This design was run with a modified .lib file in place of the original IHP SG13G2 PDK's. Gate delays, capacitances and power were changed (see the excerpt below), so these are not the results of the original IHP SG13G2. The PDK's .lef, .gds and wire RC files are unchanged.

File: src/rtl/audio_mixer.sv
// Purpose : time-multiplexed N-channel audio mixer with per-channel gain/mute and output saturation.
// Latency : ce_sample accepted in cycle T -> mix_out/mix_valid/clip visible in cycle T+CHANNELS+1.
// Backpr. : no queueing; ce_sample while busy is dropped and flagged by a same-cycle overrun pulse.
//
// Ports:
//   clk_sys    system clock, rising edge
//   reset      asynchronous active-high reset
//   ce_sample  sample strobe, starts a mix when idle
//   ch_in      packed unsigned samples, channel k at [k*IN_W +: IN_W]
//   ch_gain    packed unsigned gains, channel k at [k*GAIN_W +: GAIN_W], unity = 2^(GAIN_W-1)
//   ch_mute    bit k forces channel k's contribution to zero
//   mix_out    registered mixed sample, holds between updates
//   mix_valid  one-cycle pulse when mix_out updates
//   clip       one-cycle pulse with mix_valid when the result saturated
//   busy       high while a mix is in progress
//   overrun    one-cycle pulse when ce_sample arrives while busy
module audio_mixer #(
    parameter int CHANNELS = 4,
    parameter int IN_W     = 14,
    parameter int OUT_W    = 15,
    parameter int GAIN_W   = 4
) (
    input  logic                       clk_sys,
    input  logic                       reset,
    input  logic                       ce_sample,
    input  logic [CHANNELS*IN_W-1:0]   ch_in,
    input  logic [CHANNELS*GAIN_W-1:0] ch_gain,
    input  logic [CHANNELS-1:0]        ch_mute,
    output logic [OUT_W-1:0]           mix_out,
    output logic                       mix_valid,
    output logic                       clip,
    output logic                       busy,
    output logic                       overrun
);

    localparam int IDX_W  = $clog2(CHANNELS);
    localparam int PROD_W = IN_W + GAIN_W;
    // Wide enough for CHANNELS full-scale products, so the accumulator never wraps.
    localparam int ACC_W  = IN_W + GAIN_W + $clog2(CHANNELS);
    localparam int EXT_W  = ACC_W + OUT_W;
    localparam logic [IDX_W-1:0] LAST_IDX = IDX_W'(CHANNELS - 1);
    // Saturation threshold, zero-extended so the compare works for any OUT_W/ACC_W relation.
    localparam logic [EXT_W-1:0] OUT_MAX  = {{ACC_W{1'b0}}, {OUT_W{1'b1}}};

    typedef enum logic [1:0] {
        IDLE = 2'd0,
        ACC  = 2'd1,
        DONE = 2'd2
    } state_t;

    state_t state, state_nxt;

    logic [CHANNELS*IN_W-1:0]   in_q;
    logic [CHANNELS*GAIN_W-1:0] gain_q;
    logic [CHANNELS-1:0]        mute_q;
    logic [ACC_W-1:0]           acc;
    logic [IDX_W-1:0]           idx;

    logic              start;
    logic              fin;
    logic [IN_W-1:0]   in_sel;
    logic [GAIN_W-1:0] gain_sel;
    logic [PROD_W-1:0] prod;
    logic [ACC_W-1:0]  acc_sum;
    logic [ACC_W-1:0]  scaled;
    logic [EXT_W-1:0]  scaled_ext;
    logic              sat;

    // Datapath: the current channel's product is folded into the running sum; on the
    // last channel the same combinational sum feeds the scaler so the result is
    // registered without an extra cycle.
    always_comb begin
        in_sel     = in_q[int'(idx)*IN_W +: IN_W];
        gain_sel   = gain_q[int'(idx)*GAIN_W +: GAIN_W];
        prod       = mute_q[idx] ? '0 : PROD_W'(in_sel) * PROD_W'(gain_sel);
        acc_sum    = acc + ACC_W'(prod);
        scaled     = acc_sum >> (GAIN_W - 1);
        scaled_ext = {{OUT_W{1'b0}}, scaled};
        sat        = (scaled_ext > OUT_MAX);
    end

    always_comb begin
        state_nxt = state;
        start     = 1'b0;
        fin       = 1'b0;
        case (state)
            IDLE: begin
                if (ce_sample) begin
                    start     = 1'b1;
                    state_nxt = ACC;
                end
            end
            ACC: begin
                if (idx == LAST_IDX) begin
                    fin       = 1'b1;
                    state_nxt = DONE;
                end
            end
            DONE:    state_nxt = IDLE;
            default: state_nxt = IDLE;
        endcase
    end

    assign busy    = (state != IDLE);
    assign overrun = ce_sample && (state != IDLE);

    always_ff @(posedge clk_sys or posedge reset) begin
        if (reset) begin
            state     <= IDLE;
            in_q      <= '0;
            gain_q    <= '0;
            mute_q    <= '0;
            acc       <= '0;
            idx       <= '0;
            mix_out   <= '0;
            mix_valid <= 1'b0;
            clip      <= 1'b0;
        end else begin
            state     <= state_nxt;
            mix_valid <= fin;
            clip      <= fin && sat;
            if (start) begin
                in_q   <= ch_in;
                gain_q <= ch_gain;
                mute_q <= ch_mute;
                acc    <= '0;
                idx    <= '0;
            end else if (state == ACC) begin
                acc <= acc_sum;
                idx <= idx + IDX_W'(1);
            end
            if (fin) begin
                mix_out <= sat ? {OUT_W{1'b1}} : scaled_ext[OUT_W-1:0];
            end
        end
    end

endmodule
File: config.mk
export PLATFORM = ihp-sg13g2
export DESIGN_NAME = audio_mixer
export DESIGN_NICKNAME = d
export VERILOG_FILES = /design/src/rtl/audio_mixer.sv
export SDC_FILE = /design/constraint.sdc
export NUM_CORES = 1
export LEC_CHECK = 0
export ABC_AREA = 1
export BUFFER_PORTS_ARGS = -buffer_cell sg13g2_buf_2
export CAP_MARGIN = 15
export CORE_ASPECT_RATIO = 1.2
export CORE_UTILIZATION = 35
export CTS_BUF_LIST = sg13g2_buf_2
export CTS_CLUSTER_SIZE = 7
export DETAILED_ROUTE_END_ITERATION = 8
export GPL_TIMING_DRIVEN = 0
export LIB_FILES = /design/modified/sg13g2_stdcell_typ_1p20V_25C.lib
export PLACE_DENSITY = 0.59
export SKIP_LAST_GASP = 1
export SLEW_MARGIN = 40
export SYNTH_ARGS = -nofsm -noshare
export SYNTH_HDL_FRONTEND = slang
export SYNTH_SLANG_ARGS = --single-unit
File: constraint.sdc
create_clock -name clk_sys -period 4 [get_ports clk_sys]
set_input_delay 0.4 -clock clk_sys [delete_from_list [all_inputs] [get_ports clk_sys]]
set_output_delay 0.4 -clock clk_sys [all_outputs]
set_load 0.01 [all_outputs]
File: ihp-sg13g2_excerpts/config.mk
# Some lines of ihp-sg13g2/config.mk
# The design's config.mk overrides what is set with ?=.
export DONT_USE_CELLS += \
sg13g2_lgcp_1 \
sg13g2_sighold \
sg13g2_slgcp_1 \
sg13g2_dfrbp_2
export CORE_MARGIN ?= 17.5
export PLACE_DENSITY ?= 0.65
export MIN_ROUTING_LAYER    ?= Metal2
export MAX_ROUTING_LAYER    ?= Metal5
File: ihp-sg13g2_excerpts/tech.lef
# Some lines of ihp-sg13g2/lef/sg13g2_tech.lef
LAYER Metal2
  TYPE ROUTING ;
  DIRECTION VERTICAL ;
  PITCH 0.48 ;
  WIDTH 0.20 ;
END Metal2
LAYER Metal3
  TYPE ROUTING ;
  DIRECTION HORIZONTAL ;
  PITCH 0.42 ;
  WIDTH 0.20 ;
END Metal3
LAYER Metal4
  TYPE ROUTING ;
  DIRECTION VERTICAL ;
  PITCH 0.48 ;
  WIDTH 0.20 ;
END Metal4
LAYER Metal5
  TYPE ROUTING ;
  DIRECTION HORIZONTAL ;
  PITCH 0.42 ;
  WIDTH 0.20 ;
END Metal5
# Some lines of ihp-sg13g2/lef/sg13g2_stdcell.lef
SITE CoreSite
  CLASS CORE ;
  SIZE 0.48 BY 3.78 ;
END CoreSite
File: ihp-sg13g2_excerpts/setRC.tcl
# Some lines of ihp-sg13g2/setRC.tcl
# Resistance in kohm and capacitance in pF, per um of wire. Final timing uses extracted values instead.
set_layer_rc -layer Metal2 -resistance 2.53519E-03 -capacitance 1.69121E-04
set_layer_rc -layer Metal3 -resistance 1.54329E-03 -capacitance 1.82832E-04
set_layer_rc -layer Metal4 -resistance 6.31424E-04 -capacitance 1.66454E-04
set_layer_rc -layer Metal5 -resistance 6.84051E-04 -capacitance 8.57431E-05
set_wire_rc -signal -resistance 2.07259E-03 -capacitance 1.73072E-04
set_wire_rc -clock -resistance 2.48603E-03 -capacitance 1.44812E-04
File: ihp-sg13g2_excerpts/modified/cells.lib
/* Modified .lib (not the original IHP SG13G2 values) */
/* An excerpt, not the whole library; the values are the modified ones that the flow read. Cells:
   for some kinds of gate, the type with the most total area after synthesis of the first run. Some
   cells of the worst setup path after synthesis of the first run are included. Some of that path's
   arcs have their delay table, with only the index points near the path's slews and loads. Where
   several tables fit an arc's edges, the slowest sets its delay; tables that set no delay on this
   path are left out. The other tables are samples, cut to their first index points. Everything else
   is left out. */
/* /design/modified/sg13g2_stdcell_typ_1p20V_25C.lib (modified) */
library (sg13g2_stdcell_typ_1p20V_25C) {
  delay_model : table_lookup;
  capacitive_load_unit (1,pf);
  leakage_power_unit : "1pW";
  time_unit : "1ns";
  voltage_unit : "1V";
  nom_voltage : 1.2;
  power_lut_template (POWER_7x7ds1) {
    variable_1 : input_transition_time;
    variable_2 : total_output_net_capacitance;
  }
  lu_table_template (TIMING_DELAY_7x7ds1) {
    variable_1 : input_net_transition;
    variable_2 : total_output_net_capacitance;
  }
  power_lut_template (passive_POWER_7x1ds1) {
    variable_1 : input_transition_time;
  }
  cell (sg13g2_a21o_1) {
    area : 12.7008;
    cell_leakage_power : 121.888;
    pin (X) {
      direction : "output";
      function : "((A1*A2)+B1)";
      max_capacitance : 0.3;
      timing () {
        related_pin : "A1";
        timing_sense : positive_unate;
        timing_type : combinational;
        cell_rise (TIMING_DELAY_7x7ds1) {
          index_1 ("0.0186, 0.0966, 0.174");
          index_2 ("0.001, 0.0234, 0.039");
          values ( \
            "0.100153, 0.18781, 0.242387", \
            "0.144637, 0.232449, 0.286999", \
            "0.176163, 0.265367, 0.31996" \
          );
        }
      }
    }
    pin (A1) {
      direction : "input";
      capacitance : 0.00217406;
    }
    pin (A2) {
      direction : "input";
      capacitance : 0.00224587;
    }
    pin (B1) {
      direction : "input";
      capacitance : 0.0021053;
    }
  }
  cell (sg13g2_and2_1) {
    area : 9.072;
    cell_leakage_power : 56.4201;
    pin (X) {
      direction : "output";
      function : "(A*B)";
      max_capacitance : 0.3;
      timing () {
        related_pin : "A";
        timing_sense : positive_unate;
        timing_type : combinational;
        cell_rise (TIMING_DELAY_7x7ds1) {
          index_1 ("0.0186, 0.0966, 0.174");
          index_2 ("0.001, 0.0234, 0.039");
          values ( \
            "0.0716013, 0.145889, 0.193088", \
            "0.106366, 0.181705, 0.228822", \
            "0.12918, 0.205411, 0.252772" \
          );
        }
      }
    }
    pin (A) {
      direction : "input";
      capacitance : 0.00190692;
    }
    pin (B) {
      direction : "input";
      capacitance : 0.00190209;
    }
  }
  cell (sg13g2_buf_16) {
    area : 45.36;
    cell_leakage_power : 969.773;
    pin (X) {
      direction : "output";
      function : "A";
      max_capacitance : 4.8;
    }
    pin (A) {
      direction : "input";
      capacitance : 0.0129579;
    }
  }
  cell (sg13g2_buf_8) {
    area : 23.5872;
    pin (X) {
      direction : "output";
      function : "A";
      max_capacitance : 2.4;
      timing () {
        related_pin : "A";
        timing_sense : positive_unate;
        timing_type : combinational;
        cell_rise (TIMING_DELAY_7x7ds1) {
          index_1 ("0.0186, 0.0966, 0.174");
          index_2 ("0.001, 0.1872");
          values ( \
            "0.0681619, 0.157027", \
            "0.114288, 0.204588", \
            "0.144297, 0.236992" \
          );
        }
      }
    }
    pin (A) {
      direction : "input";
      capacitance : 0.00650999;
    }
  }
  cell (sg13g2_dfrbpq_1) {
    area : 48.9888;
    cell_leakage_power : 270.573;
    pin (Q) {
      direction : "output";
      function : "IQ";
      max_capacitance : 0.3;
      timing () {
        related_pin : "CLK";
        timing_sense : non_unate;
        timing_type : rising_edge;
        cell_rise (TIMING_DELAY_7x7ds1) {
          index_1 ("0.0186, 0.0966");
          index_2 ("0.0234, 0.039");
          values ( \
            "0.241496, 0.28871", \
            "0.283075, 0.330416" \
          );
        }
      }
    }
    pin (CLK) {
      direction : "input";
      capacitance : 0.00276968;
      internal_power () {
        rise_power (passive_POWER_7x1ds1) {
          index_1 ("0.0186, 0.0966");
          values ( \
            "0.0145818, 0.0140719" \
          );
        }
      }
    }
    pin (D) {
      direction : "input";
      capacitance : 0.00141962;
    }
    pin (RESET_B) {
      direction : "input";
      capacitance : 0.00508666;
    }
    ff (IQ,IQN) {
      clear : "RESET_B'";
      clocked_on : "CLK";
      next_state : "D";
    }
  }
  cell (sg13g2_inv_1) {
    area : 5.4432;
    cell_leakage_power : 39.062;
    pin (Y) {
      direction : "output";
      function : "!(A)";
      max_capacitance : 0.3;
      timing () {
        related_pin : "A";
        timing_sense : negative_unate;
        timing_type : combinational;
        cell_fall (TIMING_DELAY_7x7ds1) {
          index_1 ("0.0186, 0.0966, 0.174");
          index_2 ("0.001, 0.0234, 0.039");
          values ( \
            "0.0149129, 0.0541111, 0.079956", \
            "0.0297632, 0.0883875, 0.116612", \
            "0.0378051, 0.113921, 0.147129" \
          );
        }
      }
    }
    pin (A) {
      direction : "input";
      capacitance : 0.00249468;
    }
  }
  cell (sg13g2_mux2_1) {
    area : 18.144;
    cell_leakage_power : 135.486;
    pin (X) {
      direction : "output";
      function : "(!S*A0)+(S*A1)";
      max_capacitance : 0.3;
      timing () {
        related_pin : "A0";
        timing_sense : positive_unate;
        timing_type : combinational;
        cell_rise (TIMING_DELAY_7x7ds1) {
          index_1 ("0.0186, 0.0966, 0.174");
          index_2 ("0.001, 0.0234, 0.039");
          values ( \
            "0.0575442, 0.108982, 0.141314", \
            "0.0834113, 0.135091, 0.167494", \
            "0.101014, 0.153344, 0.185851" \
          );
        }
      }
      internal_power () {
        related_pin : "S";
        rise_power (POWER_7x7ds1) {
          index_1 ("0.0186, 0.0966");
          index_2 ("0.001, 0.0234");
          values ( \
            "0.0118906, 0.0123892", \
            "0.0117709, 0.0122442" \
          );
        }
      }
    }
    pin (A0) {
      direction : "input";
      capacitance : 0.00208541;
    }
    pin (A1) {
      direction : "input";
      capacitance : 0.00216346;
    }
    pin (S) {
      direction : "input";
      capacitance : 0.00378773;
    }
  }
  cell (sg13g2_nand2_1) {
    area : 7.2576;
    cell_leakage_power : 57.6844;
    pin (Y) {
      direction : "output";
      function : "!(A*B)";
      max_capacitance : 0.3;
      internal_power () {
        related_pin : "B";
        rise_power (POWER_7x7ds1) {
          index_1 ("0.0186, 0.0966");
          index_2 ("0.001, 0.0234");
          values ( \
            "0.00187979, 0.00202197", \
            "0.00173278, 0.00189078" \
          );
        }
      }
    }
    pin (A) {
      direction : "input";
      capacitance : 0.00297251;
    }
    pin (B) {
      direction : "input";
      capacitance : 0.00306746;
    }
  }
  cell (sg13g2_nand2_2) {
    area : 10.8864;
    pin (Y) {
      direction : "output";
      function : "!(A*B)";
      max_capacitance : 0.6;
      timing () {
        related_pin : "A";
        timing_sense : negative_unate;
        timing_type : combinational;
        cell_rise (TIMING_DELAY_7x7ds1) {
          index_1 ("0.0186, 0.0966");
          index_2 ("0.001, 0.0468");
          values ( \
            "0.0153336, 0.0650198", \
            "0.0292289, 0.097014" \
          );
        }
      }
    }
    pin (A) {
      direction : "input";
      capacitance : 0.00575937;
    }
    pin (B) {
      direction : "input";
      capacitance : 0.00588452;
    }
  }
  cell (sg13g2_nor2_1) {
    area : 7.2576;
    cell_leakage_power : 51.4126;
    pin (Y) {
      direction : "output";
      function : "!(A+B)";
      max_capacitance : 0.3;
      timing () {
        related_pin : "A";
        timing_sense : negative_unate;
        timing_type : combinational;
        cell_rise (TIMING_DELAY_7x7ds1) {
          index_1 ("0.0186, 0.0966, 0.174");
          index_2 ("0.001, 0.0234, 0.039");
          values ( \
            "0.0356557, 0.146979, 0.223292", \
            "0.055769, 0.173434, 0.250003", \
            "0.0666978, 0.196517, 0.274062" \
          );
        }
      }
    }
    pin (A) {
      direction : "input";
      capacitance : 0.00301027;
    }
    pin (B) {
      direction : "input";
      capacitance : 0.00288987;
    }
  }
  cell (sg13g2_o21ai_1) {
    area : 9.072;
    cell_leakage_power : 70.9184;
    pin (Y) {
      direction : "output";
      function : "!((A1+A2)*B1)";
      max_capacitance : 0.3;
      timing () {
        related_pin : "B1";
        timing_sense : negative_unate;
        timing_type : combinational;
        when : "(!A1 * A2)";
        cell_rise (TIMING_DELAY_7x7ds1) {
          index_1 ("0.0186, 0.0966");
          index_2 ("0.001, 0.0234");
          values ( \
            "0.0243765, 0.0965926", \
            "0.0464926, 0.136948" \
          );
        }
      }
    }
    pin (A1) {
      direction : "input";
      capacitance : 0.0032704;
    }
    pin (A2) {
      direction : "input";
      capacitance : 0.00324038;
    }
    pin (B1) {
      direction : "input";
      capacitance : 0.00311334;
    }
  }
  cell (sg13g2_or2_1) {
    area : 9.072;
    cell_leakage_power : 67.788;
    pin (X) {
      direction : "output";
      function : "(A+B)";
      max_capacitance : 0.3;
      timing () {
        related_pin : "A";
        timing_sense : positive_unate;
        timing_type : combinational;
        cell_rise (TIMING_DELAY_7x7ds1) {
          index_1 ("0.0186, 0.0966, 0.174");
          index_2 ("0.001, 0.0234");
          values ( \
            "0.047348, 0.102766", \
            "0.0785655, 0.134424", \
            "0.0986975, 0.155286" \
          );
        }
      }
    }
    pin (A) {
      direction : "input";
      capacitance : 0.00283906;
    }
    pin (B) {
      direction : "input";
      capacitance : 0.00264169;
    }
  }
  cell (sg13g2_xnor2_1) {
    area : 14.5152;
    cell_leakage_power : 163.604;
    pin (Y) {
      direction : "output";
      function : "!(A^B)";
      max_capacitance : 0.3;
      timing () {
        related_pin : "B";
        timing_sense : non_unate;
        timing_type : combinational;
        cell_rise (TIMING_DELAY_7x7ds1) {
          index_1 ("0.0186, 0.0966, 0.174");
          index_2 ("0.001, 0.0234");
          values ( \
            "0.0480828, 0.183814", \
            "0.0769479, 0.220547", \
            "0.0950508, 0.255507" \
          );
        }
      }
    }
    pin (A) {
      direction : "input";
      capacitance : 0.00573423;
    }
    pin (B) {
      direction : "input";
      capacitance : 0.00519008;
    }
  }
}
# results with the modified .lib
# After elaboration in Yosys (flattened, before gate mapping)
# Cells that the tools add are included.
dict set report totals {
  register_bits 117
  inputBits 79
  output_inout_bits 19
  elab_cells 42
}
dict set report op_classes {
  add_sub_neg 2
  mul 2
  magnitude_cmp 2
  eq_ne 4
  n_shift 2
  mux 15
  reduce_logical 6
}
# op n
set ops {}
lappend ops {{$shiftx A56 B7 Y14} 1}
lappend ops {{$mux W20} 2}
lappend ops {{$add A20 B18 Y20} 1}
lappend ops {{$mul A14 B4 Y18} 1}
lappend ops {{$mux W18} 1}
lappend ops {{$gt A17 B15 Y1 const B} 1}
lappend ops {{$shiftx A16 B5 Y4} 1}
lappend ops {{$mux W15} 1}
lappend ops {{$mux W2} 4}
lappend ops {{$mul A2 B3 Y5 const B} 1}
lappend ops {{$mux W1} 5}
lappend ops {{$ne A2 B2 Y1 const B} 2}
lappend ops {{$pmux W2 S2} 1}
lappend ops {{$reduce_bool A2 Y1} 2}
lappend ops {{$lt A2 B3 Y1 const B} 1}
lappend ops {{$add A2 B1 Y2 const B} 1}
lappend ops {{$bmux W1 S2} 1}
lappend ops {{$eq A2 B1 Y1 const B} 1}
lappend ops {{$eq A2 B2 Y1 const B} 1}
lappend ops {{$logic_and A1 B1 Y1} 2}
lappend ops {{$logic_not A2 Y1} 1}
lappend ops {{$reduce_and A2 Y1} 1}

# Longest topological paths before layout
# Gate-level depths: netlist of the first run.
dict set report logic_depth {
  depth_word 7
  mapped_depth 50
  mapped_depth_nobuf 48
}

# Worst setup path after synthesis of the first run
# Ideal clock, no wire load.
dict set report synth_timing {
  path_type {register -> register}
  from {register idx[1]}
  to {register mix_out[0]}
  setup_ns 0.125
  arrival_ns 2.496
  required_ns 3.875
  setup_slack_ns 1.379
  path_stages_with_launch 40
  n_path_buf 4
  period_less_slack_ns 2.621
  path_cell_list {dfrbpq_1 -> buf_16 -> nand2_2 -> buf_8 -> o21ai_1 -> inv_1 -> o21ai_1 -> buf_8 -> nand2_2 -> xnor2_1 -> nand2_1 -> o21ai_1 -> xnor2_1 -> xnor2_1 -> nand2b_2 -> nand2_2 -> inv_2 -> nand2_2 -> [... 4 more ...] -> nand2_2 -> nand2_2 -> nand2_2 -> nand2_2 -> nand2_2 -> nand2b_2 -> o21ai_1 -> inv_2 -> o21ai_1 -> nand2_1 -> inv_2 -> nand2_2 -> nand2_2 -> nand2_2 -> nand2_2 -> nand2_2 -> buf_16 -> nand2_2}
}
dict set report synth_via {
  elab_chain_cells 7
  word_cells_on_any_way 13
  cone_classes {add/sub: 1; mul: 2; order compare: 1; eq/ne: 1; shift: 2; mux: 6}
}
# item line_no
set synth_rtl {}
lappend synth_rtl {{start, declared} 57} ;# logic [IDX_W-1:0] idx;
lappend synth_rtl {{start signal, assigned} 130} ;# idx <= idx + IDX_W'(1);
lappend synth_rtl {{$mul A2 B3 Y5} 73} ;# in_sel = in_q[int'(idx)*IN_W +: IN_W];
lappend synth_rtl {{$shiftx A56 B7 Y14} 73}
lappend synth_rtl {{$mul A14 B4 Y18} 75} ;# prod = mute_q[idx] ? '0 : PROD_W'(in_sel) * PROD_W'(gain_sel);
lappend synth_rtl {{$mux W18} 75}
lappend synth_rtl {{$add A20 B18 Y20} 76} ;# acc_sum = acc + ACC_W'(prod);
lappend synth_rtl {{$gt A17 B15 Y1} 79} ;# sat = (scaled_ext > OUT_MAX);
lappend synth_rtl {{$mux W15} 133} ;# mix_out <= sat ? {OUT_W{1'b1}} : scaled_ext[OUT_W-1:0];
lappend synth_rtl {{end signal, assigned} 133}
lappend synth_rtl {{end, declared} 29} ;# output logic [OUT_W-1:0] mix_out,
# Several ways; a longest one is shown, not always the timed one. The select of a mux whose other input is x is not followed.
# A chain may end at the register's enable or synchronous reset.

# Final worst setup path of the first run
dict set report layout_timing {
  from {register idx[0]}
  to {register mix_out[10]}
}
# The elaborated chain is that of the path after synthesis.

# Cells and area after synthesis of the first run, for the excerpt's cell types
# lib_cell n area_um2
set synth_cells_by_type {}
lappend synth_cells_by_type {dfrbpq_1 117 5731.7}
lappend synth_cells_by_type {nand2_1 281 2039.4}
lappend synth_cells_by_type {mux2_1 59 1070.5}
lappend synth_cells_by_type {o21ai_1 98 889.1}
lappend synth_cells_by_type {nand2_2 65 707.6}
lappend synth_cells_by_type {inv_1 115 626.0}
lappend synth_cells_by_type {buf_16 10 453.6}
lappend synth_cells_by_type {xnor2_1 22 319.3}
lappend synth_cells_by_type {nor2_1 35 254.0}
lappend synth_cells_by_type {buf_8 7 165.1}
lappend synth_cells_by_type {and2_1 10 90.7}
lappend synth_cells_by_type {a21o_1 7 88.9}
lappend synth_cells_by_type {or2_1 3 27.2}
lappend synth_cells_by_type {{other types (18)} 219 2175.5}
lappend synth_cells_by_type {total 1048 14638.6}

# Cell delays on the worst setup path before layout of the first run
# Ideal clock, no wire load.
dict set report synth_launch {
  path_type {register -> register}
  launch_clock_arrival_ns 0.0000
}
# lib_cell pins edges in_slew_ns load_cap_pF arc_delay_ns t_out_ns
set synth_path_arcs {}
lappend synth_path_arcs {dfrbpq_1 {CLK -> Q} {rise -> rise} 0.0000 0.0292 0.2493 0.2493}
lappend synth_path_arcs {buf_16 {A -> X} {rise -> rise} 0.1379 0.0347 0.1385 0.3878}
lappend synth_path_arcs {nand2_2 {B -> Y} {rise -> fall} 0.0344 0.0112 0.0460 0.4337}
lappend synth_path_arcs {buf_8 {A -> X} {fall -> fall} 0.0347 0.0306 0.0990 0.5328}
lappend synth_path_arcs {o21ai_1 {A2 -> Y} {fall -> rise} 0.0335 0.0025 0.0698 0.6026}
lappend synth_path_arcs {inv_1 {A -> Y} {rise -> fall} 0.0598 0.0030 0.0272 0.6298}
lappend synth_path_arcs {o21ai_1 {B1 -> Y} {fall -> rise} 0.0180 0.0066 0.0423 0.6720}
lappend synth_path_arcs {buf_8 {A -> X} {rise -> rise} 0.0961 0.0210 0.1237 0.7957}
lappend synth_path_arcs {nand2_2 {A -> Y} {rise -> fall} 0.0336 0.0105 0.0400 0.8358}
lappend synth_path_arcs {xnor2_1 {B -> Y} {fall -> rise} 0.0343 0.0082 0.0982 0.9340}
lappend synth_path_arcs {nand2_1 {A -> Y} {rise -> fall} 0.1012 0.0030 0.0480 0.9820}
lappend synth_path_arcs {o21ai_1 {B1 -> Y} {fall -> rise} 0.0339 0.0084 0.0539 1.0359}
lappend synth_path_arcs {{[... 16 more ...]} - - - - - -}
lappend synth_path_arcs {o21ai_1 {B1 -> Y} {fall -> rise} 0.0260 0.0080 0.0497 1.9390}
lappend synth_path_arcs {inv_2 {A -> Y} {rise -> fall} 0.1084 0.0031 0.0296 1.9686}
lappend synth_path_arcs {o21ai_1 {A2 -> Y} {fall -> rise} 0.0196 0.0092 0.1086 2.0772}
lappend synth_path_arcs {nand2_1 {A -> Y} {rise -> fall} 0.1213 0.0048 0.0582 2.1355}
lappend synth_path_arcs {inv_2 {A -> Y} {fall -> rise} 0.0433 0.0093 0.0274 2.1628}
lappend synth_path_arcs {nand2_2 {B -> Y} {rise -> fall} 0.0231 0.0086 0.0387 2.2015}
lappend synth_path_arcs {nand2_2 {A -> Y} {fall -> rise} 0.0296 0.0058 0.0228 2.2244}
lappend synth_path_arcs {nand2_2 {A -> Y} {rise -> fall} 0.0194 0.0087 0.0337 2.2581}
lappend synth_path_arcs {nand2_2 {B -> Y} {fall -> rise} 0.0293 0.0058 0.0264 2.2845}
lappend synth_path_arcs {nand2_2 {A -> Y} {rise -> fall} 0.0205 0.0303 0.0698 2.3543}
lappend synth_path_arcs {buf_16 {A -> X} {fall -> fall} 0.0749 0.0606 0.1227 2.4770}
lappend synth_path_arcs {nand2_2 {A -> Y} {fall -> rise} 0.0353 0.0014 0.0188 2.4958}
dict set report synth_path_end {
  arrival_ns 2.4958
  required_ns 3.8748
  setup_slack_ns 1.3790
}

# results with the modified .lib
==> results of run 1 <==
[state kept, by name (all words and copies together), names as in the netlist]
signal and count:
mute_q 4, idx 2, mix_out 15, acc 20, clip 1, gain_q 16
mix_valid 1, in_q 56, state 2
[placed cells by master (no fill, tap or decap), types with 8 or more instances in the layout]
master / instances
and2_1: 10
nand2_2: 65
xor2_1: 16
buf_16: 10
nand4_1: 12
dlygate4sd3_1: 76
mux2_1: 59
xnor2_1: 22
nand2_1: 281
buf_2: 151
nand3_1: 89
nor2b_1: 8
o21ai_1: 98
dfrbpq_1: 117
buf_1: 63
nor2_1: 35
inv_1: 126
inv_2: 13
nand2b_1: 31
[timing repair]
item	CTS	global route
hold buffers	0	76
resized for setup	2	6
endpoints found under the setup margin	8	10
endpoints found under the hold margin	0	76
cloned	0	0
[final timing paths]
path / start / to / slack [ns] / cells past startpoint
hold / removal: ce_sample / acc[16] / 0.25 / 6
setup reg to reg: idx[0] / mix_out[10] / 0.37 / 42
max in group asynchronous: reset / mix_out[10] / 2.32 / 7
setup / recovery: idx[0] / mix_out[10] / 0.37 / 42
hold reg to reg: acc[16] / acc[16] / 0.30 / 2
min in group asynchronous: reset / mix_out[13] / 0.55 / 4
[final cells by class]
| class | instances | area, sq um |
|---|---|---|
| Buffer | 39 | 816 |
| Clock buffer | 49 | 445 |
| Clock inverter | 11 | 59.9 |
| Fill cell | 2519 | 23200 |
| Inverter | 134 | 809 |
| Multi-Input combinational cell | 758 | 7280 |
| Sequential cell | 117 | 5730 |
| Timing Repair Buffer | 226 | 2530 |
[tightest hold or removal path: stages]
cell	delay, ns
buf_2	0.06
inv_1	0.03
nor2_1	0.09
nor2_1	0.08
nand2_1	0.03
o21ai_1	0.03
[kinds of logic after synthesis]
family,count (synthesis),synth area share (%)
flops,117,39.2
simple gates,553,31.8
mux,59,7.31
buf+inv,173,11.1
xor+xnor,38,3.77
compound gates,108,6.87
[routing by layer]
layer / track usage [%] / share of wire (%) / vias up
Metal3: 11.7 / 43 / 118
Metal2: 17.5 / 55 / 3287
Metal1: - / - / 3965
Metal5: 0 / 0 / -
Metal4: 0.0765 / 2.3 / 0
[stage by stage]
stage               hold slack [ns]  setup TNS (ns)
floorplan                     0.270               0
global placement              0.284               0
detailed placement            0.284           -1.65
CTS                         0.00473               0
global route                  0.207               0
finish                        0.255               0
==> qor.csv, run 1 <==
stage,metric,value,unit
run_status,status,"finished, violations left",
run_status,failing checks,max-fanout violations,
clocking,# H-tree levels,5,
timing,clock skew,0.0295,ns
drt,drt initial violations,369,
timing,final hold violation count,0,
yosys,register area share after synthesis,39.2,%
setup_path,"most used cell, CP",nand2_2,
layout,Layout Utilization,43.3,%
drt,wl on Metal2,17400,um
yosys,yosys warns,1,
timing,"Slew Viols, Final",0,
timing,shortest period the worst path allows,3.63,ns
layout,Final Cell Area,0.0177,sq mm
timing,final clock period utilization by the worst path,90.7,%
setup_path,largest delay contributor family on the critical path,buffers and inverters,
yosys,syn avg cell area,14.0,sq um
drt,via-per-instance ratio,5.52,
yosys,cells after synthesis,1048,
setup_path,CP Capture Type,register,
drt,Wirelength per Cell,23.8,um
layout,Post-Layout Cell Count,1334,
placed_design,final RePlAce weighted congestion,0.525,
layout,Layout area overhead,20.7,%
drt,Metal4 wire len,744,um
drt,Metal3 WL post-DR,13600,um
clocking,CTS Buffer Depth,3,
yosys,most frequent cell after synthesis,nand2_1,
placed_design,dpl cells,1198,
setup_path,CP max stage cell,dfrbpq_1,
setup_path,CP Launch Type,register,
drt,DRC Markers,0,
placed_design,dpl ws,-0.216,ns
floorplanning,well tap count,0,
yosys,cell taking the most area after synthesis,dfrbpq_1,
yosys,synth top area cells,"dfrbpq_1 (39%), nand2_1 (14%), mux2_1 (7.3%)",
floorplanning,# rows,58,
yosys,register bit count reported by yosys,117,
yosys,Mapped Nets,1127,
floorplanning,Die Width,222,um
setup_path,CP peak stage delay,0.23,ns
floorplanning,Core Area,0.0408,sq mm
flow_run,max-cap check violation count,0,
clocking,CTS root buffer,buf_2,
yosys,top cell type's share of synthesized area,39.2,%
global_routing,number of global-route vias before repair,7303,
yosys,synth cell count leaders,"nand2_1 (281), dfrbpq_1 (117), inv_1 (115)",
floorplanning,Die Y,259,um
placed_design,DP Area,0.0159,sq mm
floorplanning,# IOs,98,
floorplanning,initial core utilization,35.9,%
global_routing,Global Route Usage Sum,7.17,%
setup_path,CP arrival,4.00,ns
drt,post-route ant nets,0,
timing,"Setup violations, final",0,
drt,router iterations before antenna repair,4,
clocking,Num Clock Sinks,117,
timing,RSZ-0062 raised after global routing,false,
yosys,"Distinct cells, synth",31,
clocking,post-CTS setup buffers,0,
placed_design,Port-buffer cells,97,
yosys,Syn Std Cell Area,0.0146,sq mm
worst_hold_path,Hold Crit Class,in2reg,
timing,fmax,276,MHz
setup_path,CP Max Fanout,8,
layout,Nets,1404,
global_routing,pin count of the biggest net entering global routing,17,
drt,via count,7370,
setup_path,critical path buffer and inverter count,12,
clocking,CTS buffer count,49,
timing,slew of the pin with the lowest slew margin,0.357,ns
placed_design,HPWL after DPL,24500,um
drt,Total Wirelength,31800,um
floorplanning,die footprint,0.0574,sq mm
global_routing,global-route wire length before repair,47000,um
setup_path,critical path data required time,4.38,ns
setup_path,critical path type,reg2reg,
clocking,CTS tree,built,
clocking,Clock transition at path regs,0.06,ns
global_routing,grt ovf,0,
timing,Relative slew margins,85.8,%
layout,diode count,0,
yosys,Main synth FF type,dfrbpq_1,
clocking,Worst-Skew Late Latency,0.53,ns
layout,share of layout cells above drive strength 1,20.5,%
global_routing,initial antenna violation count,0,
timing,Setup WS post-layout,0.373,ns
timing,max-fanout violation count,1,
Power of run 1 is left out: the tool's default activity adds up to more than one toggle a clock period on the data nets, which glitch-free logic cannot reach.
==> inputs of run 2 (changes only) <==
- CORE_ASPECT_RATIO: 1.2 -> 0.5
- REMOVE_ABC_BUFFERS: not set -> 1
# results with the modified .lib
==> run 2 against run 1 <==
Compared with the run above: the flow still finishes with violations (max-fanout violations); clock-buffer cell count did not move; sequential cell count did not move; non-clock buffer count decreased by 15; clock skew up 0.014 ns; core utilization decreased by 0.91 points; global-route usage is 0.28 points lower; via count grew 0.68%; maximum frequency is 0.59% higher; design area fell by 3.1%; register-to-register slack better by 0.02 ns.
==> qor.csv, run 2 (same netlist as run 1, synthesis figures left out) <==
stage,metric,value,unit
run_status,status,"finished, violations left",
run_status,failing checks,max-fanout violations,
timing,clock skew,0.0437,ns
placed_design,final RePlAce weighted congestion,0.461,
floorplanning,Die Width,324,um
global_routing,grt ovf,0,
setup_path,CP Capture Type,register,
timing,shortest period the worst path allows,3.61,ns
timing,"Slew Viols, Final",0,
layout,diode count,0,
clocking,CTS root buffer,buf_2,
setup_path,critical path data required time,4.37,ns
drt,router iterations before antenna repair,5,
timing,fmax,277,MHz
drt,Total Wirelength,31800,um
global_routing,number of global-route vias before repair,7424,
drt,Metal3 WL post-DR,13700,um
setup_path,CP Launch Type,register,
worst_hold_path,Hold Crit Class,in2reg,
clocking,CTS tree,built,
setup_path,CP max stage cell,buf_1,
layout,Layout area overhead,17.0,%
global_routing,pin count of the biggest net entering global routing,17,
setup_path,CP Max Fanout,8,
global_routing,Global Route Usage Sum,6.89,%
layout,"commonest cells after routing, fill and taps aside","nand2_1 (281), buf_2 (149), inv_1 (126)",
layout,most flop-heavy register,in_q,
setup_path,critical path type,reg2reg,
drt,via count,7420,
layout,biggest regs,"in_q x56, acc x20, gain_q x16",
clocking,CTS buffer count,49,
floorplanning,initial core utilization,36.2,%
drt,post-route ant nets,0,
drt,via-per-instance ratio,5.63,
timing,final clock period utilization by the worst path,90.1,%
floorplanning,die footprint,0.0582,sq mm
global_routing,initial antenna violation count,0,
timing,Relative slew margins,84.1,%
setup_path,largest delay contributor family on the critical path,simple AND/OR/NAND/NOR gates,
floorplanning,# rows,37,
setup_path,Reg-to-Reg Start,idx[1],
drt,wl on Metal2,17100,um
timing,slew of the pin with the lowest slew margin,0.399,ns
floorplanning,# IOs,98,
clocking,Num Clock Sinks,117,
layout,max reg flops,56,
worst_hold_path,Hold Crit Start,ch_in[10],
floorplanning,Core Area,0.0404,sq mm
clocking,# H-tree levels,5,
drt,drt initial violations,418,
clocking,CTS Buffer Depth,3,
layout,"most common cell after layout, fill and taps aside",nand2_1,
layout,Final Cell Area,0.0171,sq mm
drt,DRC Markers,0,
timing,max-fanout violation count,1,
clocking,Clock transition at path regs,0.06,ns
setup_path,critical path buffer and inverter count,9,
floorplanning,Die Y,180,um
layout,Nets,1389,
placed_design,DP Area,0.0153,sq mm
layout,share of layout cells above drive strength 1,19.6,%
placed_design,HPWL after DPL,24000,um
floorplanning,well tap count,0,
setup_path,worst setup path start,idx[1],
timing,"Setup violations, final",0,
timing,final hold violation count,0,
setup_path,CP arrival,3.98,ns
drt,Wirelength per Cell,24.1,um
drt,Metal4 wire len,1030,um
setup_path,CP peak stage delay,0.28,ns
setup_path,"most used cell, CP",nand2_2,
global_routing,global-route wire length before repair,47000,um
flow_run,max-cap check violation count,0,
placed_design,Port-buffer cells,97,
clocking,Worst-Skew Late Latency,0.53,ns
==> run 2: changes by cell type in the layout (fill, tap and decap cells not counted) <==
cell,before,now
buf_16,10,0
dlygate4sd3_1,76,75
buf_1,63,64
buf_8,7,4
dfrbpq_2,0,1
dfrbpq_1,117,116
buf_2,151,149
==> run 2: area by class of cell <==
| class | count | area (sq um) |
|---|---|---|
| clock buffer | 49 | 445 |
| clock inverter | 11 | 59.9 |
| multi-input combinational | 758 | 7280 |
| inverter | 134 | 809 |
| fill | 2564 | 23300 |
| sequential | 117 | 5730 |
| timing repair buffer | 250 | 2790 |
==> run 2: worst paths after layout <==
kind                         endpoint  slack, ns  cells past startpoint
setup / recovery           mix_out[7]       0.39                     44
hold / removal               in_q[10]       0.11                      2
setup reg to reg           mix_out[7]       0.39                     44
hold reg to reg               acc[16]       0.31                      2
max in group asynchronous  mix_out[0]       2.40                      7
min in group asynchronous   gain_q[7]       0.53                      4
==> run 2: through the flow <==
stage / cells / hold slack, ns / worst slack, ns / utilization, % / setup TNS (ns)
after floorplan: 1009 / 0.271 / 0.853 / - / 0
after global placement: 1106 / 0.282 / -0.502 / 36.4 / -6.50
after detailed placement: 1185 / 0.291 / -1.07 / 37.8 / -23.61
after CTS: 1246 / 0.000734 / 0.0121 / 39.3 / 0
after global routing: 1319 / 0.0192 / -0.00340 / 42.4 / -0.00340
final: 1319 / 0.107 / 0.395 / 42.4 / 0
==> run 2: per-layer routing <==
layer   global-route usage (%)  up-vias  share of wire (%)
Metal1                       -     3932                  -
Metal2                    17.1     3322                 54
Metal3                    11.2      166                 43
Metal4                       0        0                3.2
Metal5                       0        -                  0
==> run 2: what timing repair did <==
item	4_1_cts	5_1_grt
hold endpoints to repair	2	73
setup buffers	0	2
resized for setup	20	10
hold buffers	2	73
setup endpoints to repair	30	22
pin swaps	0	1
Power of run 2 is left out for the same reason.
==> inputs of run 3 (changes only) <==
==> constraint.sdc (replaced) <==
create_clock -name clk_sys -period 4 [get_ports clk_sys]
set_input_delay 0.2 -clock clk_sys [delete_from_list [all_inputs] [get_ports clk_sys]]
set_output_delay 0.2 -clock clk_sys [all_outputs]
set_load 0.01 [all_outputs]
# results with the modified .lib
==> run 3 against run 2 <==
Compared with the run above: the flow still finishes with violations (max-fanout violations); clock-buffer cell count unchanged; maximum frequency up 0.56%; via count down 0.22%; non-clock buffer count down 2; sequential cell count unchanged; worst setup slack better by 0.020 ns.
==> qor.csv, run 3 (same netlist as run 1, synthesis figures left out) <==
stage,metric,value,unit
drt,via count,7404,
layout,share of layout cells above drive strength 1,19.7,%
global_routing,number of global-route vias before repair,7764,
floorplanning,well tap count,0,
global_routing,initial antenna violation count,0,
global_routing,grt ovf,0,
global_routing,grt peak-use layer,Metal2,
drt,via-per-instance ratio,5.62,
drt,Wirelength per Cell,24.0,um
floorplanning,# IOs,98,
layout,"commonest cells after routing, fill and taps aside","nand2_1 (281), buf_2 (149), inv_1 (126)",
timing,RSZ-0062 raised after global routing,false,
setup_path,critical path data required time,4.36,ns
placed_design,dpl ws,-1.07,ns
setup_path,r2r setup slk,0.41,ns
floorplanning,die footprint,0.0582,sq mm
layout,diode count,0,
global_routing,pin count of the biggest net entering global routing,17,
clocking,CTS tree,built,
run_status,status,"finished, violations left",
clocking,Clock transition at path regs,0.06,ns
layout,Layout area overhead,17.0,%
clocking,CTS Buffer Depth,3,
run_status,failing checks,max-fanout violations,
floorplanning,Die Y,180,um
clocking,CTS buffer count,49,
layout,most flop-heavy register,in_q,
timing,final hold violation count,0,
timing,Setup WS post-layout,0.415,ns
layout,"most common cell after layout, fill and taps aside",nand2_1,
setup_path,CP arrival,3.95,ns
clocking,Num Clock Sinks,117,
placed_design,Port-buffer cells,97,
drt,Total Wirelength,31700,um
timing,final clock period utilization by the worst path,89.6,%
drt,router iterations before antenna repair,4,
setup_path,CP Max Fanout,8,
worst_hold_path,Hold Crit Start,ce_sample,
layout,max reg flops,56,
setup_path,Reg-to-Reg Start,idx[0],
placed_design,HPWL after DPL,24000,um
setup_path,FF-to-FF path depth,47,
worst_hold_path,WHS Path Cells,5,
timing,slew of the pin with the lowest slew margin,0.413,ns
clocking,# H-tree levels,5,
floorplanning,# rows,37,
setup_path,CP peak stage delay,0.27,ns
setup_path,CP Capture Type,register,
drt,DRC Markers,0,
global_routing,grt Metal4 use,0.107,%
drt,drt initial violations,397,
placed_design,final RePlAce weighted congestion,0.461,
timing,fmax,279,MHz
setup_path,"most used cell, CP",nand2_2,
worst_hold_path,Hold Crit Class,in2reg,
global_routing,global-route wire length before repair,49100,um
floorplanning,Core Area,0.0404,sq mm
clocking,Worst-Skew Late Latency,0.53,ns
timing,clock skew,0.0465,ns
timing,shortest period the worst path allows,3.59,ns
worst_hold_path,Hold EP,in_q[50],
floorplanning,initial core utilization,36.2,%
clocking,CTS root buffer,buf_2,
floorplanning,Die Width,324,um
setup_path,CP max stage cell,dfrbpq_2,
drt,post-route ant nets,0,
timing,"Setup violations, final",0,
timing,Relative slew margins,83.5,%
setup_path,critical path type,reg2reg,
flow_run,max-cap check violation count,0,
setup_path,Reg2Reg Capture Point,mix_out[7],
timing,max-fanout violation count,1,
layout,Nets,1387,
setup_path,CP Launch Type,register,
global_routing,Metal2 Use GR,18.2,%
layout,biggest regs,"in_q x56, acc x20, gain_q x16",
global_routing,Global Route Usage Sum,7.21,%
timing,"Slew Viols, Final",0,
global_routing,grt Metal3 use,11.4,%
layout,layout filler cell count,2563,
==> run 3: cell types whose count changed in the layout (fill, tap and decap cells not counted), sizes merged <==
cell         delta
buf             -3
dlygate4sd3     +1
==> run 3: worst max path at each step <==
| stage | from | to | slack (ns) |
|---|---|---|---|
| floorplan | state[0] | acc[0] | 0.99 |
| finish | idx[0] | mix_out[7] | 0.41 |
| detailed placement | idx[0] | mix_out[7] | -1.07 |
| global route | idx[0] | mix_out[9] | 0.01 |
| CTS | idx[1] | mix_out[8] | 0.01 |
| global placement | ce_sample | acc[9] | -0.30 |
==> run 3: timing repair <==
| action | 4_1_cts | 5_1_grt |
|---|---|---|
| endpoints found under the hold margin | 76 | 0 |
| endpoints found under the setup margin | 30 | 22 |
| pin swaps | 0 | 1 |
| setup buffers | 0 | 1 |
| gates resized for setup | 20 | 11 |
| hold buffers | 76 | 0 |
==> run 3: through the flow <==
stage / TNS [ns] / hold WS (ns) / utilization, % / instances / instance area (sq um)
6_report: 0 / 0.191 / 42.4 / 1317 / 17100
5_1_grt: 0 / 0.126 / 42.4 / 1317 / 17100
4_1_cts: 0 / 0.178 / 42.3 / 1320 / 17100
3_5_place_dp: -23.61 / 0.291 / 37.8 / 1185 / 15300
3_3_place_gp: -2.93 / 0.282 / 36.4 / 1106 / 14700
2_1_floorplan: 0 / 0.271 / - / 1009 / 13800
==> run 3: critical path, delay by kind of cell (launching register included) <==
kind / cells / cell delay, ns
AO/OA/AOI/OAI: 2 / 0.22
AND/OR/NAND/NOR: 33 / 1.75
buffers and inverters: 12 / 1.17
flip-flops: 1 / 0.27
==> run 3: final cells by class <==
class	count	area, sq um	area share [%]
inverters	134	809	4.73
clock buffers	49	445	2.60
clock inverters	11	59.9	0.350
multi-input cells	758	7280	42.5
repair buffers	248	2800	16.3
flip-flops and latches	117	5730	33.5
==> run 3: layer usage <==
metal	vias up	share of wire (%)	wire length, um
Metal4	2	3.0	958
Metal3	148	43	13600
Metal1	3925	-	-
Metal2	3329	54	17100
Metal5	-	0.15	48
Power of run 3 is left out for the same reason.
